**src/rtl/int_ctrl_pkg.sv**
```systemverilog
// Shared types and constants for the interrupt controller.
package int_ctrl_pkg;

  localparam int unsigned ID_W    = 3;
  localparam int unsigned MAX_SRC = 8;
  localparam logic [15:0] DEFAULT_VEC_BASE = 16'h0010;

  typedef enum logic [1:0] {
    IDLE    = 2'd0,
    REQ     = 2'd1,
    SERVICE = 2'd2
  } state_t;

endpackage

```
**src/rtl/int_prio_enc.sv**
```systemverilog
// Lowest-index-first priority encoder over the candidate request vector.
module int_prio_enc
  import int_ctrl_pkg::*;
#(
  parameter int unsigned NUM_SRC = 4
) (
  input  logic [NUM_SRC-1:0] req,
  output logic               valid_c,
  output logic [ID_W-1:0]    idx_c
);

  // Scan from the top down so the lowest set index is written last.
  always_comb begin
    valid_c = |req;
    idx_c   = '0;
    for (int i = int'(NUM_SRC) - 1; i >= 0; i--) begin
      if (req[i]) idx_c = ID_W'(i);
    end
  end

endmodule

```
**src/rtl/int_controller.sv**
```systemverilog
// Edge-captured, fixed-priority interrupt controller feeding the processor's
// interrupt input; one request in flight until return-from-interrupt.
module int_controller
  import int_ctrl_pkg::*;
#(
  parameter int unsigned          NUM_SRC   = 4,
  parameter int unsigned          VEC_WIDTH = 16,
  parameter logic [VEC_WIDTH-1:0] VEC_BASE  = VEC_WIDTH'(DEFAULT_VEC_BASE)
) (
  input  logic                 clk,
  input  logic                 reset,
  input  logic [NUM_SRC-1:0]   irq_src,
  input  logic [NUM_SRC-1:0]   irq_mask,
  input  logic                 ack,
  input  logic                 rti,
  output logic                 int_req,
  output logic [VEC_WIDTH-1:0] int_vec,
  output logic [ID_W-1:0]      int_id,
  output logic [NUM_SRC-1:0]   pending
);

  state_t               state;
  logic [NUM_SRC-1:0]   irq_prev;
  logic [NUM_SRC-1:0]   rise;
  logic [NUM_SRC-1:0]   cand;
  logic [NUM_SRC-1:0]   clr;
  logic                 win_valid;
  logic [ID_W-1:0]      win_idx;
  logic [VEC_WIDTH-1:0] win_vec;

  int_prio_enc #(
    .NUM_SRC (NUM_SRC)
  ) u_prio (
    .req     (cand),
    .valid_c (win_valid),
    .idx_c   (win_idx)
  );

  // Keeps following the source levels through reset, so lines already high
  // when reset is released are not mistaken for fresh edges.
  always_ff @(posedge clk) begin
    irq_prev <= irq_src;
  end

  always_comb begin
    rise    = irq_src & ~irq_prev;
    cand    = pending & ~irq_mask;
    win_vec = VEC_WIDTH'(VEC_BASE + (VEC_WIDTH'(win_idx) << 1));
    clr     = '0;
    for (int unsigned i = 0; i < NUM_SRC; i++) begin
      clr[i] = (state == REQ) && ack && (int_id == ID_W'(i));
    end
  end

  // A new edge on the bit being acknowledged wins over the clear.
  always_ff @(posedge clk or posedge reset) begin
    if (reset) begin
      pending <= '0;
    end else begin
      pending <= (pending & ~clr) | rise;
    end
  end

  always_ff @(posedge clk or posedge reset) begin
    if (reset) begin
      state   <= IDLE;
      int_req <= 1'b0;
      int_vec <= '0;
      int_id  <= '0;
    end else begin
      case (state)
        IDLE: begin
          if (win_valid) begin
            state   <= REQ;
            int_req <= 1'b1;
            int_id  <= win_idx;
            int_vec <= win_vec;
          end
        end
        REQ: begin
          if (ack) begin
            state   <= SERVICE;
            int_req <= 1'b0;
          end
        end
        SERVICE: begin
          if (rti) state <= IDLE;
        end
        default: begin
          state   <= IDLE;
          int_req <= 1'b0;
        end
      endcase
    end
  end

endmodule
```
**config.mk**
```make
export PLATFORM = asap7
export DESIGN_NAME = int_controller
export DESIGN_NICKNAME = d
export VERILOG_FILES = /design/src/rtl/int_ctrl_pkg.sv /design/src/rtl/int_prio_enc.sv /design/src/rtl/int_controller.sv
export SDC_FILE = /design/constraint.sdc
export NUM_CORES = 1
export LEC_CHECK = 0
export BUFFER_PORTS_ARGS = -buffer_cell BUFx2_ASAP7_75t_R
export CAP_MARGIN = 20
export CORE_MARGIN = 0.5
export CORE_UTILIZATION = 47
export CORNER = WC
export CTS_BUF_LIST = BUFx4_ASAP7_75t_R BUFx8_ASAP7_75t_R BUFx16f_ASAP7_75t_R
export CTS_CLUSTER_DIAMETER = 15
export CTS_CLUSTER_SIZE = 8
export DETAILED_ROUTE_END_ITERATION = 12
export PLACE_DENSITY = 0.77
export SETUP_SLACK_MARGIN = 30.0
export SLEW_MARGIN = 20
export SYNTH_ARGS = -nofsm -noshare
export SYNTH_HDL_FRONTEND = slang
export SYNTH_SLANG_ARGS = --single-unit
```
**constraint.sdc**
```tcl
# times in ps, capacitances in fF
create_clock -name clk -period 330 [get_ports clk]
set_input_delay 49.5 -clock clk [delete_from_list [all_inputs] [get_ports clk]]
set_output_delay 49.5 -clock clk [all_outputs]
set_load 10 [all_outputs]
```
**asap7_excerpts/config.mk**
```make
# Some lines of asap7/config.mk
# The design's config.mk overrides what is set with ?=.
export DONT_USE_CELLS          = *x1p*_ASAP7* *xp*_ASAP7*
export DONT_USE_CELLS          += SDF* ICG*
export MIN_ROUTING_LAYER       ?= M2
export MIN_CLK_ROUTING_LAYER   ?= M4
export MAX_ROUTING_LAYER       ?= M7
```
**asap7_excerpts/tech.lef**
```lef
# Some lines of asap7/lef/asap7_tech_1x_201209.lef
LAYER M2
  TYPE ROUTING ;
  DIRECTION HORIZONTAL ;
  WIDTH 0.018 ;
  PITCH 0.045 0.036 ;
END M2
LAYER M3
  TYPE ROUTING ;
  DIRECTION VERTICAL ;
  PITCH 0.036 ;
  WIDTH 0.018 ;
END M3
LAYER M4
  TYPE ROUTING ;
  DIRECTION HORIZONTAL ;
  PITCH 0.048 ;
  WIDTH 0.024 ;
END M4
LAYER M5
  TYPE ROUTING ;
  DIRECTION VERTICAL ;
  PITCH 0.048 ;
  WIDTH 0.024 ;
END M5
LAYER M6
  TYPE ROUTING ;
  DIRECTION HORIZONTAL ;
  PITCH 0.064 ;
  WIDTH 0.032 ;
END M6
LAYER M7
  TYPE ROUTING ;
  DIRECTION VERTICAL ;
  PITCH 0.064 ;
  WIDTH 0.032 ;
  TYPE ROUTING ;
  DIRECTION VERTICAL ;
END M7
# Some lines of asap7/lef/asap7sc7p5t_28_R_1x_220121a.lef
SITE asap7sc7p5t
  CLASS CORE ;
  SIZE 0.054 BY 0.270 ;
END asap7sc7p5t
```
**asap7_excerpts/setRC.tcl**
```tcl
# Some lines of asap7/setRC.tcl
# kohm/um and fF/um, for estimates until the routed wires are extracted.
set_layer_rc -layer M2 -resistance 4.62311E-02 -capacitance 1.84542E-01
set_layer_rc -layer M3 -resistance 3.63251E-02 -capacitance 1.53955E-01
set_layer_rc -layer M4 -resistance 2.03083E-02 -capacitance 1.89434E-01
set_layer_rc -layer M5 -resistance 1.93005E-02 -capacitance 1.71593E-01
set_layer_rc -layer M6 -resistance 1.18619E-02 -capacitance 1.76146E-01
set_layer_rc -layer M7 -resistance 1.25311E-02 -capacitance 1.47030E-01
set_wire_rc -signal -resistance 3.23151E-02 -capacitance 1.73323E-01
set_wire_rc -clock -resistance 5.13971E-02 -capacitance 1.44549E-01
```
**asap7_excerpts/cells.lib**
```liberty
/* An excerpt, not the whole library; the values are those that the flow read. Cells: for some kinds
   of gate, the type with the most total area after synthesis (run 1). It also covers part of the
   worst setup path after synthesis (run 1). Some of that path's arcs have their delay table, with
   only the index points near the path's slews and loads. Further tables are examples, with their
   first few index points only. Units and nominal conditions, the same in each file, are given once.
   Other cells, attributes and tables are omitted. */
/* asap7/lib/NLDM/asap7sc7p5t_AO_RVT_SS_nldm_211120.lib.gz */
library (asap7sc7p5t_AO_RVT_SS_nldm_211120) {
  delay_model : table_lookup;
  capacitive_load_unit (1,ff);
  leakage_power_unit : "1pW";
  time_unit : "1ps";
  voltage_unit : "1V";
  input_threshold_pct_fall : 50;
  input_threshold_pct_rise : 50;
  nom_temperature : 100;
  nom_voltage : 0.63;
  output_threshold_pct_fall : 50;
  output_threshold_pct_rise : 50;
  slew_lower_threshold_pct_fall : 10;
  slew_lower_threshold_pct_rise : 10;
  slew_upper_threshold_pct_fall : 90;
  slew_upper_threshold_pct_rise : 90;
  operating_conditions (PVT_0P63V_100C) {
    process : 1;
    temperature : 100;
    voltage : 0.63;
  }
  cell (AO22x2_ASAP7_75t_R) {
    area : 0.1458;
    leakage_power () {
      value : 2634.74;
    }
    pin (Y) {
      direction : output;
      function : "(A1 * A2) + (B1 * B2)";
      max_capacitance : 92.16;
    }
    pin (A1) {
      direction : input;
      capacitance : 0.470834;
      rise_capacitance : 0.470834;
      fall_capacitance : 0.46931;
    }
    pin (A2) {
      direction : input;
      capacitance : 0.516788;
      rise_capacitance : 0.513191;
      fall_capacitance : 0.516788;
    }
    pin (B1) {
      direction : input;
      capacitance : 0.504317;
      rise_capacitance : 0.504317;
      fall_capacitance : 0.497997;
    }
    pin (B2) {
      direction : input;
      capacitance : 0.543511;
      rise_capacitance : 0.543511;
      fall_capacitance : 0.543232;
    }
  }
}
/* asap7/lib/NLDM/asap7sc7p5t_INVBUF_RVT_SS_nldm_220122.lib.gz */
library (asap7sc7p5t_INVBUF_RVT_SS_nldm_211120) {
  lu_table_template (delay_template_7x7_x1) {
    variable_1 : input_net_transition;
    variable_2 : total_output_net_capacitance;
  }
  cell (BUFx2_ASAP7_75t_R) {
    area : 0.0729;
    leakage_power () {
      value : 1885.9;
    }
    pin (Y) {
      direction : output;
      function : "A";
      max_capacitance : 92.16;
      timing () {
        related_pin : "A";
        timing_sense : positive_unate;
        timing_type : combinational;
        cell_rise (delay_template_7x7_x1) {
          index_1 ("80, 160");
          index_2 ("2.88, 5.76, 11.52");
          values ( \
            "52.3365, 62.1418, 80.8792", \
            "66.7068, 76.5867, 95.437" \
          );
        }
      }
    }
    pin (A) {
      direction : input;
      capacitance : 0.5065;
      rise_capacitance : 0.5065;
      fall_capacitance : 0.506375;
    }
  }
  cell (INVx1_ASAP7_75t_R) {
    area : 0.04374;
    leakage_power () {
      value : 707.158;
    }
    pin (Y) {
      direction : output;
      function : "!A";
      max_capacitance : 46.08;
    }
    pin (A) {
      direction : input;
      capacitance : 0.578766;
      rise_capacitance : 0.578766;
      fall_capacitance : 0.578112;
    }
  }
  cell (INVx2_ASAP7_75t_R) {
    area : 0.05832;
    pin (Y) {
      direction : output;
      function : "!A";
      max_capacitance : 92.16;
      timing () {
        related_pin : "A";
        timing_sense : negative_unate;
        timing_type : combinational;
        cell_rise (delay_template_7x7_x1) {
          index_1 ("40, 80, 160");
          index_2 ("11.52, 23.04, 46.08");
          values ( \
            "54.5015, 91.3986, 164.954", \
            "69.9361, 106.631, 179.957", \
            "95.3076, 137.415, 210.504" \
          );
        }
      }
    }
    pin (A) {
      direction : input;
      capacitance : 1.10936;
      rise_capacitance : 1.10936;
      fall_capacitance : 1.10765;
    }
  }
}
/* asap7/lib/NLDM/asap7sc7p5t_SEQ_RVT_SS_nldm_220123.lib */
library (asap7sc7p5t_SEQ_RVT_SS_nldm_220123) {
  lu_table_template (delay_template_7x7) {
    variable_1 : input_net_transition;
    variable_2 : total_output_net_capacitance;
  }
  power_lut_template (passive_power_template_7x1) {
    variable_1 : input_transition_time;
  }
  cell (DFFASRHQNx1_ASAP7_75t_R) {
    area : 0.37908;
    leakage_power () {
      value : 4004.39;
    }
    pin (QN) {
      direction : output;
      function : "IQN";
      max_capacitance : 46.08;
      timing () {
        related_pin : "CLK";
        timing_sense : non_unate;
        timing_type : rising_edge;
        cell_fall (delay_template_7x7) {
          index_1 ("5, 10, 20");
          index_2 ("2.88, 5.76, 11.52");
          values ( \
            "103.894, 124.444, 157.11", \
            "105.75, 126.286, 158.988", \
            "109.433, 129.978, 162.66" \
          );
        }
      }
    }
    pin (CLK) {
      direction : input;
      capacitance : 0.433982;
      rise_capacitance : 0.433982;
      fall_capacitance : 0.433396;
      internal_power () {
        when : "(!D * !RESETN * !SETN * !QN)";
        rise_power (passive_power_template_7x1) {
          index_1 ("5, 10, 20");
          values ( \
            "0.212268, 0.210696, 0.208206" \
          );
        }
      }
    }
    pin (D) {
      direction : input;
      capacitance : 0.527811;
      rise_capacitance : 0.527811;
      fall_capacitance : 0.521693;
    }
    pin (RESETN) {
      direction : input;
      capacitance : 0.704025;
      rise_capacitance : 0.704025;
      fall_capacitance : 0.701066;
    }
    pin (SETN) {
      direction : input;
      capacitance : 1.02641;
      rise_capacitance : 1.02641;
      fall_capacitance : 1.0259;
    }
    ff (IQN,IQNN) {
      clear : "!SETN";
      clocked_on : "CLK";
      next_state : "!D";
      preset : "!RESETN";
    }
  }
}
/* asap7/lib/NLDM/asap7sc7p5t_SIMPLE_RVT_SS_nldm_211120.lib.gz */
library (asap7sc7p5t_SIMPLE_RVT_SS_nldm_211120) {
  cell (OR4x1_ASAP7_75t_R) {
    area : 0.10206;
    leakage_power () {
      value : 1032.95;
    }
    pin (Y) {
      direction : output;
      function : "(A) + (B) + (C) + (D)";
      max_capacitance : 46.08;
    }
    pin (A) {
      direction : input;
      capacitance : 0.553988;
      rise_capacitance : 0.553988;
      fall_capacitance : 0.55117;
    }
    pin (B) {
      direction : input;
      capacitance : 0.50988;
      rise_capacitance : 0.503481;
      fall_capacitance : 0.50988;
    }
    pin (C) {
      direction : input;
      capacitance : 0.505853;
      rise_capacitance : 0.497947;
      fall_capacitance : 0.505853;
    }
    pin (D) {
      direction : input;
      capacitance : 0.524946;
      rise_capacitance : 0.515291;
      fall_capacitance : 0.524946;
    }
  }
}
```
======== After elaboration in Yosys (flattened, before gate mapping) ========
Cells that the tools add are included.
W data, S select, Z words.
cells by class
  reduce and logical (&&, ||, !) cells .... 11
  bitwise logic cells ..................... 8
  add/sub/neg operators ................... 1
  equality and inequality tests ........... 8
  multiplexer cells ....................... 11
operators by type and width
  kind                   number
  $mux W2                7
  $and A4 B4 Y4          3
  $not A4 Y4             3
  $add A5 B4 Y6 const A  1
  $eq A3 B2 Y1 const B   2
  $pmux W2 S3            1
  $reduce_and A3 Y1      2
  $logic_and A1 B1 Y1    5
  $ne A2 B2 Y1 const B   2
  $or A4 B4 Y4           1
  $reduce_or A4 Y1       1
  $eq A3 B1 Y1 const B   1
  $logic_not A3 Y1       1
  $pmux W1 S3            1
  $eq A2 B1 Y1 const B   1
  $eq A2 B2 Y1 const B   1
  $logic_not A2 Y1       1
  $mux W1                2
  $ne A2 B1 Y1 const B   1
  $reduce_and A2 Y1      1
  $not A1 Y1             1
word-level totals
  register bits ........................... 30
  logic and storage cells ................. 45
  output and inout bits ................... 24

======== Depth between registers and ports, before layout ========
Gate-level depths: netlist (run 1).
  depth in word-level cells ............... 7
  mapped depth ............................ 4
  depth with buffers taken out ............ 3

======== Modules after synthesis ========
Synthesis (run 1) repeated with hierarchy kept, for this count alone.
second synthesis, totals
  cells, all modules ...................... 82
  area total of the unflattened synthesis .. 10.979 um^2
by module, submodules not included
  module          cells an instance  seq. area each (um^2)  times used  area an instance (um^2)
  int_controller  74                 5.336                  1           10.308
  int_prio_enc    8                  0.000                  1           0.671

======== Least setup slack after synthesis (run 1) ========
OpenSTA, ideal clock, no wires.
  kind .................................... register to output
  start point ............................. reg int_vec[1]
  end point ............................... out int_vec[1]
  stages on the path, launching flop included .. 3
  arrival time ............................ 247.4 ps
  required time ........................... 280.5 ps
  path slack .............................. 33.1 ps
  cells stage by stage .................... DFFASRHQNx1 -> INVx2 -> BUFx2
RTL lines
  item                    RTL line              text
  start, declared         int_controller.sv:17  output logic [VEC_WIDTH-1:0] int_vec,
  start signal, assigned  int_controller.sv:77  int_vec <= win_vec;
No word-level cell between the ends.

======== Final worst setup path (run 1) ========
  start point ............................. reg int_vec[1]
  end point ............................... out int_vec[1]
No word-level cell between the ends.

======== The excerpt's cells in the synthesized netlist (run 1) ========
instances and area
  library cell                   number  area of all instances (um^2)
  DFFASRHQNx1                    10      3.791
  BUFx2                          16      1.166
  AO22x2                         4       0.583
  OR4x1                          5       0.510
  INVx1                          9       0.394
  INVx2                          2       0.117
  types not in the excerpt (13)  27      3.528
  all cells                      73      10.089

======== Cell delays on the worst setup path before layout (run 1) ========
OpenSTA, ideal clock, no wires.
start of the path
  kind .................................... register to output
  launch clock arrival .................... 0.0 ps
arcs
  library cell  timing arc  transitions   slew at the input (ps)  fanout  load (fF)  cell delay (ps)  arrival at the output (ps)
  DFFASRHQNx1   CLK to QN   rise to fall  0.0                     4       3.10       103.6            103.6
  INVx2         A to Y      fall to rise  62.2                    5       12.16      65.1             168.7
  BUFx2         A to Y      rise to rise  95.0                    1       10.00      78.7             247.4
at the end point
  arrival time ............................ 247.4 ps
  required time ........................... 280.5 ps
  path slack .............................. 33.1 ps

==> results_dict.tcl, run 1 <==
set metrics [dict create \
    crit_family "flip-flops" \
    netlist_instances 73 \
    timing.fmax_ghz 3.35 \
    area_growth_syn_to_layout_pct 41.6 \
    finalMaxSlewViolations 0 \
    drt-vias-per-instance 4.88 \
    async_flop_share_pct 71.4 \
    synth_common_cells "16 x BUFx2, 10 x DFFASRHQNx1, 9 x INVx1" \
    worstPathRequired_ps 281 \
    fin_skew_ps 3.65 \
    cts.htree.levels 1 \
    wl_m4_um 19 \
    synth_cell_types 19 \
    min_path_type "in2async" \
    initial_core_util_pct 47.9 \
    ys_warn_count 1 \
    period_needed_ps 299 \
    period_share_pct 90.5 \
    synth_top_area_share_pct 37.6 \
    crit_arrival_ps 249 \
    worst-path-buf-inv 2 \
    worstSetupStartpointType "flip-flop" \
    powerDensity_nw_per_um2 17500 \
    stdcell_area_um2 14.3 \
    antenna_left 0 \
    cts_tree "built" \
    die_h_um 5.63 \
    dr.pass1.iters 2 \
    place_area_um2 12.3 \
    worst-setup-path-type "reg2out" \
    clock-sinks 14 \
    path_max_fanout 5 \
    fin_cells 152 \
    synth.cell_area_um2 10.1 \
    rsz0062_at_grt "yes" \
    numCtsBuffers 3 \
    grt_overflow 0 \
    synth_area_leaders "DFFASRHQNx1 38%, BUFx2 12%, DFFHQNx1 12%" \
    total_power_mw 0.251 \
    finalNetCount 131 \
    n_antenna_cell 0 \
    vdd_drop_max_mv 5.36 \
    path_clk_slew_ps 27 \
    die_x_um 5.63 \
    drc_errors 0 \
    dp.cells 134 \
    synth_most_common_cell "BUFx2" \
    synth_area_per_cell_um2 0.138 \
    power_leakage_nw 140 \
    cp_cell_sequence "INVx2 > BUFx6f" \
    clkLatencyLatePin_ps 70 \
    n_fill_cell 116 \
    grt_pass1_vias 687 \
    crit_path_end_kind "primary output" \
    fin_setup_tns_ps 0 \
    slew-limit-headroom_pct 58.1 \
    status "completed" \
    vias 742 \
    tightest_slew_ps 134 \
    globalplace.congestion 0.489 \
    dp.final_hpwl_um 129 \
    grt_max_degree 11 \
    core_um2 21.1 \
    slowest_stage "DFFASRHQNx1" \
    maxCapViolations 0 \
    ioPinCount 36 \
    hold_viol_final 0 \
    port_buffers 21 \
    yosys_most_used_dff "DFFASRHQNx1" \
    grt_pass1_wl_um 263 \
    setup_viol 0 \
    die_area_um2 31.7 \
    row_count 17 \
    synth_top_area_cell "DFFASRHQNx1" \
    root_buffer "BUFx4" \
    ys_ff_latch 14 \
    clockBufferDepth 2 \
    ys_seq_area_share_pct 49.1 \
    m3_length_um 81 \
    critPathMaxStageDelay_ps 103 \
    grt.total_usage_pct 7.08 \
    wl_m2_um 56 \
    drt_iter0_markers 10 \
    wl_per_cell_um 1.11 \
    drive_gt1_share_pct 44.9 \
    drt-total-wl_um 168 \
]
[power breakdown]
part,switching [mW],leakage (nW),internal [mW]
clock,0.0117,6.60,0.0169
sequential,0.0110,39.6,0.0575
combinational,0.0937,94.0,0.0595
[stage by stage]
stage / utilization (%) / hold WS, ps / worst slack (ps)
after global routing: 67.8 / 8.12 / 24.0
after CTS: 64.7 / 7.79 / 22.8
final: 67.8 / 7.91 / 31.2
after floorplan: - / 33.5 / 33.1
after global placement: 58.5 / 60.3 / 45.5
after detailed placement: 58.5 / 60.6 / 40.9
[flip-flops by register name, indices dropped and copies added (netlist names)]
name	cells
state	2
int_req	1
int_vec	3
irq_prev	4
pending	4
[worst reg2reg max path, stage delays in order, from the launching register on]
cell,delay [ps]
DFFASRHQNx1,101
INVx2,27
BUFx2,36
BUFx2,28
OR4x1,54
AO22x2,41
[final timing paths]
| kind | startpoint | endpoint | slack, ps | cells after the start |
|---|---|---|---|---|
| setup reg to reg | int_vec[2]$_DFFE_PP0P_ | pending[0]$_DFF_PP0_ | 37 | 5 |
| hold reg to reg | irq_prev[1]$_DFF_P_ | pending[1]$_DFF_PP0_ | 80 | 1 |
| setup / recovery | int_vec[1]$_DFFE_PP0P_ | int_vec[1] | 31 | 2 |
| max in group asynchronous | reset | pending[3]$_DFF_PP0_ | 291 | 2 |
| min in group clk | rti | state[1]$_DFFE_PP0P_ | 9 | 3 |
| hold / removal | reset | int_req$_DFFE_PP0P_ | 8 | 2 |
[logic make-up (layout without fill, tap and decap cells)]
group           count (synthesis)  count (layout)  share of synthesized area [%]
buf+inv                        28              51                           18.1
simple gates                   17              17                           16.9
flops                          14              14                           49.1
compound gates                 12              12                           15.0
other cells                     2              24                          0.867
[layer usage]
metal	part of all wire (%)	GRT usage [%]	vias to the layer above
M1	-	-	288
M2	33	14.2	373
M3	48	13.5	58
M4	11	3.20	23
M5	6.0	4.21	0
M6	0	0	0
M7	0	0	-
[cells in the final DEF (no fill, tap or decap)]
cell	instances
AO21x1	1
INVx1	9
TIEHIx1	10
AO22x2	4
BUFx3	2
TIELOx1	14
AND4x2	1
OA22x2	2
NAND2x1	3
BUFx6f	5
OAI21x1	3
INVx2	2
OR4x1	5
NAND2x2	2
BUFx2	26
DFFASRHQNx1	10
BUFx4	4
OR3x1	4
BUFx4f	3
OA21x2	2
DFFHQNx1	4
NOR2x1	2
[what timing repair did]
item                                    CTS  global route
hold buffers                              4             0
cloned                                    0             0
setup buffers                             5             5
endpoints found under the setup margin   10             6
gates resized for setup                  13            10
hold endpoints to repair                  4             0
[final cells by class]
| cell class | count | area (um^2) | share of cell area (%) |
|---|---|---|---|
| multi-input cells | 29 | 3.22 | 22.6 |
| well taps | 34 | 0.991 | 6.94 |
| flip-flops and latches | 14 | 4.96 | 34.7 |
| clock buffers | 4 | 0.408 | 2.86 |
| tie cells | 24 | 1.05 | 7.35 |
| inverters | 11 | 0.510 | 3.57 |
| repair buffers | 36 | 3.15 | 22.0 |
(Power assumes the default switching activity.)
==> inputs of run 2 (changes only) <==
Settings changed: ABC_AREA from default to 1, PLACE_DENSITY 0.77 to 0.76.
==> run 2 against run 1 <==
  * Final cell count grew 4.6%
  * First-iteration DRC count fell by 50%
  * Synthesized cell count is 12% higher
  * Non-clock buffer count decreased by 3
  * Flip-flop and latch count stayed put
  * Area after synthesis grew 6.5%
  * Die area increased by 5.3%
  * Highest routed layer unchanged
==> results_dict.tcl, run 2 <==
set metrics [dict create \
    status "completed" \
    path_clk_slew_ps 27 \
    fin_util_pct 69.9 \
    drive_gt1_share_pct 40.8 \
    period_needed_ps 302 \
    timing.fmax_ghz 3.31 \
    core_um2 21.6 \
    fin_skew_ps 3.22 \
    initial_core_util_pct 49.8 \
    wl_m2_um 48 \
    area_growth_syn_to_layout_pct 40.3 \
    vdd_drop_max_mv 6.29 \
    power_leakage_nw 149 \
    fin_cells 159 \
    synth_cell_types 19 \
    dp.final_hpwl_um 140 \
    wl_per_cell_um 1.08 \
    finalMaxSlewViolations 0 \
    crit_family "flip-flops" \
    yosys_most_used_dff "DFFASRHQNx1" \
    fin_setup_tns_ps 0 \
    drt-total-wl_um 172 \
    n_antenna_cell 0 \
    synth_most_common_cell "BUFx2" \
    clock-sinks 14 \
    globalplace.congestion 0.494 \
    die_h_um 5.78 \
    crit_arrival_ps 252 \
    crit_path_end_kind "primary output" \
    hold_viol_final 0 \
    dp.cells 143 \
    netlist_instances 82 \
    worstPathRequired_ps 281 \
    drt-vias-per-instance 4.59 \
    root_buffer "BUFx4" \
    finalNetCount 138 \
    synth_area_leaders "DFFASRHQNx1 35%, BUFx2 11%, DFFHQNx1 11%" \
    drc_errors 0 \
    grt_max_degree 11 \
    grt_pass1_wl_um 299 \
    worstSetupStartpointType "flip-flop" \
    layout_commonest_cell "BUFx2" \
    powerDensity_nw_per_um2 16800 \
    ioPinCount 36 \
    dr.pass1.iters 4 \
    place_ws_ps 43.1 \
    grt_pass1_vias 772 \
    slowest_stage "DFFASRHQNx1" \
    synth_top_area_cell "DFFASRHQNx1" \
    synth_area_per_cell_um2 0.131 \
    grt.total_usage_pct 7.06 \
    r2r_slack_ps 38 \
    setup_viol 0 \
    final_cell_mix "24 x BUFx2, 14 x TIELOx1, 12 x NAND2x1" \
    async_flop_share_pct 71.4 \
    worst-setup-path-type "reg2out" \
    min_path_type "in2async" \
    ys_seq_area_share_pct 46.1 \
    reg2reg_depth 6 \
    row_count 17 \
    worst-path-buf-inv 2 \
    rsz0062_at_grt "yes" \
    cts.htree.levels 1 \
    cp_cell_sequence "INVx3 > BUFx6f" \
    vias 730 \
    r2r_start "pending[2]$_DFF_PP0_" \
    synth.cell_area_um2 10.7 \
    synth_common_cells "16 x BUFx2, 12 x NAND2x1, 11 x INVx1" \
    critPathMaxStageDelay_ps 110 \
    clkLatencyLatePin_ps 70 \
    grt_overflow 0 \
    top_regs "irq_prev (4), pending (4), int_vec (3)" \
    numCtsBuffers 3 \
    slew-limit-headroom_pct 59.0 \
    period_share_pct 91.5 \
    tightest_slew_ps 131 \
    clockBufferDepth 2 \
    whs_ps 7.07 \
    die_area_um2 33.4 \
    path_max_fanout 4 \
    synth_top_area_share_pct 35.3 \
    antenna_left 0 \
    wl_m4_um 18 \
    maxCapViolations 0 \
    die_x_um 5.78 \
    ys_ff_latch 14 \
    cts_tree "built" \
    setup_slack_ps 28.2 \
    ys_warn_count 1 \
    m3_length_um 91 \
    drt_iter0_markers 5 \
    worst_r2r_endpoint "int_vec[1]$_DFFE_PP0P_" \
    port_buffers 21 \
]
-- run 2: layer usage --
| metal | share of wire (%) | track usage, % |
|---|---|---|
| M7 | 0 | 0 |
| M4 | 10 | 4.17 |
| M2 | 28 | 11.7 |
| M5 | 8.1 | 3.66 |
| M3 | 53 | 15.0 |
| M6 | 0 | 0 |
-- run 2: cell type report --
cell class | count | area (um^2)
fill | 107 | 6.49
sequential | 14 | 4.96
multi-input combinational | 38 | 4.05
timing repair buffer | 33 | 2.95
tie | 24 | 1.05
tap | 34 | 0.991
inverter | 12 | 0.598
clock buffer | 4 | 0.481
-- run 2: cells by family after synthesis --
| family | after synthesis | share of synthesized area (%) |
|---|---|---|
| and+or+nand+nor | 26 | 24.7 |
| AOI/OAI and AO/OA | 12 | 12.5 |
| DFF | 14 | 46.1 |
| buffers and inverters | 28 | 15.9 |
| other | 2 | 0.814 |
-- run 2: worst max-delay path by stage --
stage | cells after the start | to | slack (ps) | start
floorplan | 2 | int_vec[1] | 35 | int_vec[1]$_DFFE_PP0P_
global placement | 5 | int_vec[1]$_DFFE_PP0P_ | 49 | state[0]$_DFFE_PP0P_
detailed placement | 5 | int_vec[1]$_DFFE_PP0P_ | 43 | state[0]$_DFFE_PP0P_
CTS | 2 | int_id[1] | 20 | int_vec[2]$_DFFE_PP0P_
global route | 2 | int_id[1] | 23 | int_vec[2]$_DFFE_PP0P_
finish | 2 | int_id[1] | 28 | int_vec[2]$_DFFE_PP0P_
-- run 2: repair_timing --
action / in CTS / in global routing
endpoints found under the hold margin: 5 / 0
pin swaps: 0 / 4
setup buffers: 6 / 1
resized for setup: 17 / 8
hold buffers: 5 / 0
setup endpoints to repair: 8 / 9
-- run 2: power breakdown --
part           internal [mW]  switching, mW
registers             0.0559        0.00977
clock network         0.0207         0.0121
logic                 0.0553         0.0995
-- run 2: per-stage QoR --
step | power, mW | cell area (um^2)
global placement | 0.196 | 13.1
global route | 0.260 | 15.1
detailed placement | 0.197 | 13.1
CTS | 0.247 | 14.7
floorplan | 0.182 | 11.7
finish | 0.253 | 15.1
==> inputs of run 3 (changes only) <==
Settings changed: BUFFER_PORTS_ARGS -buffer_cell BUFx2_ASAP7_75t_R to default, CORE_UTILIZATION 47 to 59, DONT_BUFFER_PORTS from default to 1, PLACE_DENSITY 0.76 to 0.82.
==> run 3 against run 2 <==
  * Routed wire length rose by 20%
  * Critical path type unchanged
  * Register-to-register slack barely moved
  * Clock skew rose by 0.47 ps
  * Global-route usage rose by 2.1 points
  * Sequential power rose by 3%
==> results_dict.tcl, run 3 (synthesized netlist as in run 2, its figures left out) <==
set metrics [dict create \
    path_max_fanout 3 \
    root_buffer "BUFx4" \
    grt_max_degree 11 \
    n_antenna_cell 0 \
    cts.htree.levels 1 \
    path_clk_slew_ps 28 \
    row_count 15 \
    r2r_slack_ps 38 \
    port_buffers 0 \
    die_x_um 5.27 \
    crit_path_end_kind "primary output" \
    vdd_drop_max_mv 5.99 \
    n_fill_cell 72 \
    reg2reg_depth 4 \
    place_area_um2 12.0 \
    finalNetCount 134 \
    clockBufferDepth 2 \
    wl_m2_um 62 \
    final_cell_mix "24 x BUFx2, 14 x TIELOx1, 12 x NAND2x1" \
    drc_errors 0 \
    setup_viol 0 \
    p_seq_share_pct 25.9 \
    area_growth_syn_to_layout_pct 36.8 \
    power_leakage_nw 145 \
    clock-sinks 14 \
    switching_power_mw 0.125 \
    worstSetupStartpointType "flip-flop" \
    timing.fmax_ghz 3.33 \
    core_um2 17.1 \
    fin_setup_tns_ps 0 \
    drt_iter0_markers 11 \
    drive_gt1_share_pct 39.7 \
    maxCapViolations 0 \
    die_area_um2 27.7 \
    worst_r2r_endpoint "int_vec[4]$_DFFE_PP0P_" \
    numCtsBuffers 3 \
    initial_core_util_pct 63.0 \
    min_path_type "in2async" \
    grt.total_usage_pct 9.14 \
    wl_m4_um 24 \
    period_share_pct 90.9 \
    whs_ps 8.40 \
    m3_length_um 105 \
    drt-vias-per-instance 5.01 \
    clkLatencyLatePin_ps 70 \
    layout_commonest_cell "BUFx2" \
    dp.final_hpwl_um 131 \
    p_clk_share_pct 12.7 \
    r2r_start "pending[3]$_DFF_PP0_" \
    fin_skew_ps 3.69 \
    drt-total-wl_um 206 \
    slew-limit-headroom_pct 56.8 \
    tightest_slew_ps 138 \
    dr.pass1.iters 2 \
    ioPinCount 36 \
    worst-setup-path-type "reg2out" \
    p_sw_share_pct 48.1 \
    antenna_left 0 \
    status "completed" \
    finalMaxSlewViolations 0 \
    die_h_um 5.27 \
    top_regs "irq_prev (4), pending (4), int_vec (3)" \
    vias 756 \
    rsz0062_at_grt "yes" \
    grt_pass1_vias 741 \
    crit_arrival_ps 251 \
    period_needed_ps 300 \
    hold_viol_final 0 \
    cts_tree "built" \
    grt_pass1_wl_um 312 \
    stdcell_area_um2 14.7 \
    grt_overflow 0 \
    wl_per_cell_um 1.36 \
    powerDensity_nw_per_um2 17700 \
    worstPathRequired_ps 281 \
    p_int_mw 0.135 \
    p_comb_share_pct 61.4 \
    globalplace.congestion 0.496 \
]
-- run 3: area by class of cell --
class	instances	area [um^2]	area share (%)
Timing Repair Buffer	29	2.71	18.5
Sequential cell	14	4.96	33.7
Tap cell	30	0.875	5.95
Tie cell	24	1.05	7.14
Inverter	12	0.627	4.27
Multi-Input combinational cell	38	3.99	27.2
Clock buffer	4	0.481	3.27
-- run 3: worst max-delay path by stage --
stage	from	to	slack, ps	cells past startpoint
2_1_floorplan	int_vec[1]$_DFFE_PP0P_	int_vec[1]	35	2
3_3_place_gp	state[0]$_DFFE_PP0P_	int_vec[1]$_DFFE_PP0P_	49	5
3_5_place_dp	state[0]$_DFFE_PP0P_	int_vec[1]$_DFFE_PP0P_	42	5
4_1_cts	pending[1]$_DFF_PP0_	pending[1]	30	2
5_1_grt	pending[3]$_DFF_PP0_	pending[3]	27	2
6_report	pending[2]$_DFF_PP0_	pending[2]	30	2
-- run 3: stage by stage --
stage	power (mW)	setup WS, ps	cells	utilization (%)
global placement	0.190	49.2	125	70.3
detailed placement	0.192	41.7	125	70.3
floorplan	0.182	35.2	104	-
global route	0.267	27.0	151	86.2
finish	0.261	29.9	151	86.2
CTS	0.251	30.2	146	83.8
-- run 3: power by group through the flow --
stage	logic [mW]	registers [mW]	clock network, mW
finish	0.160	0.0674	0.0331
global route	0.164	0.0680	0.0344
CTS	0.150	0.0669	0.0331
detailed placement	0.123	0.0691	0
global placement	0.121	0.0690	0
floorplan	0.115	0.0676	0
-- run 3: worst max-delay path, cell delays in order (launching register included) --
cell and delay, ps:
DFFASRHQNx1 116, INVx2 25, BUFx6f 38
-- run 3: per-layer routing --
| layer | up-vias | global-route usage, % | part of all wire (%) |
|---|---|---|---|
| M7 | - | 0 | 0 |
| M6 | 0 | 0 | 0 |
| M5 | 0 | 3.36 | 6.3 |
| M4 | 24 | 4.79 | 12 |
| M3 | 67 | 20.1 | 51 |
| M2 | 381 | 16.5 | 30 |
| M1 | 284 | - | - |
-- run 3: timing repair --
item	CTS	global route
gates resized for setup	19	2
endpoints found under the setup margin	8	9
hold endpoints to repair	20	0
setup buffers	5	5
hold buffers	12	0
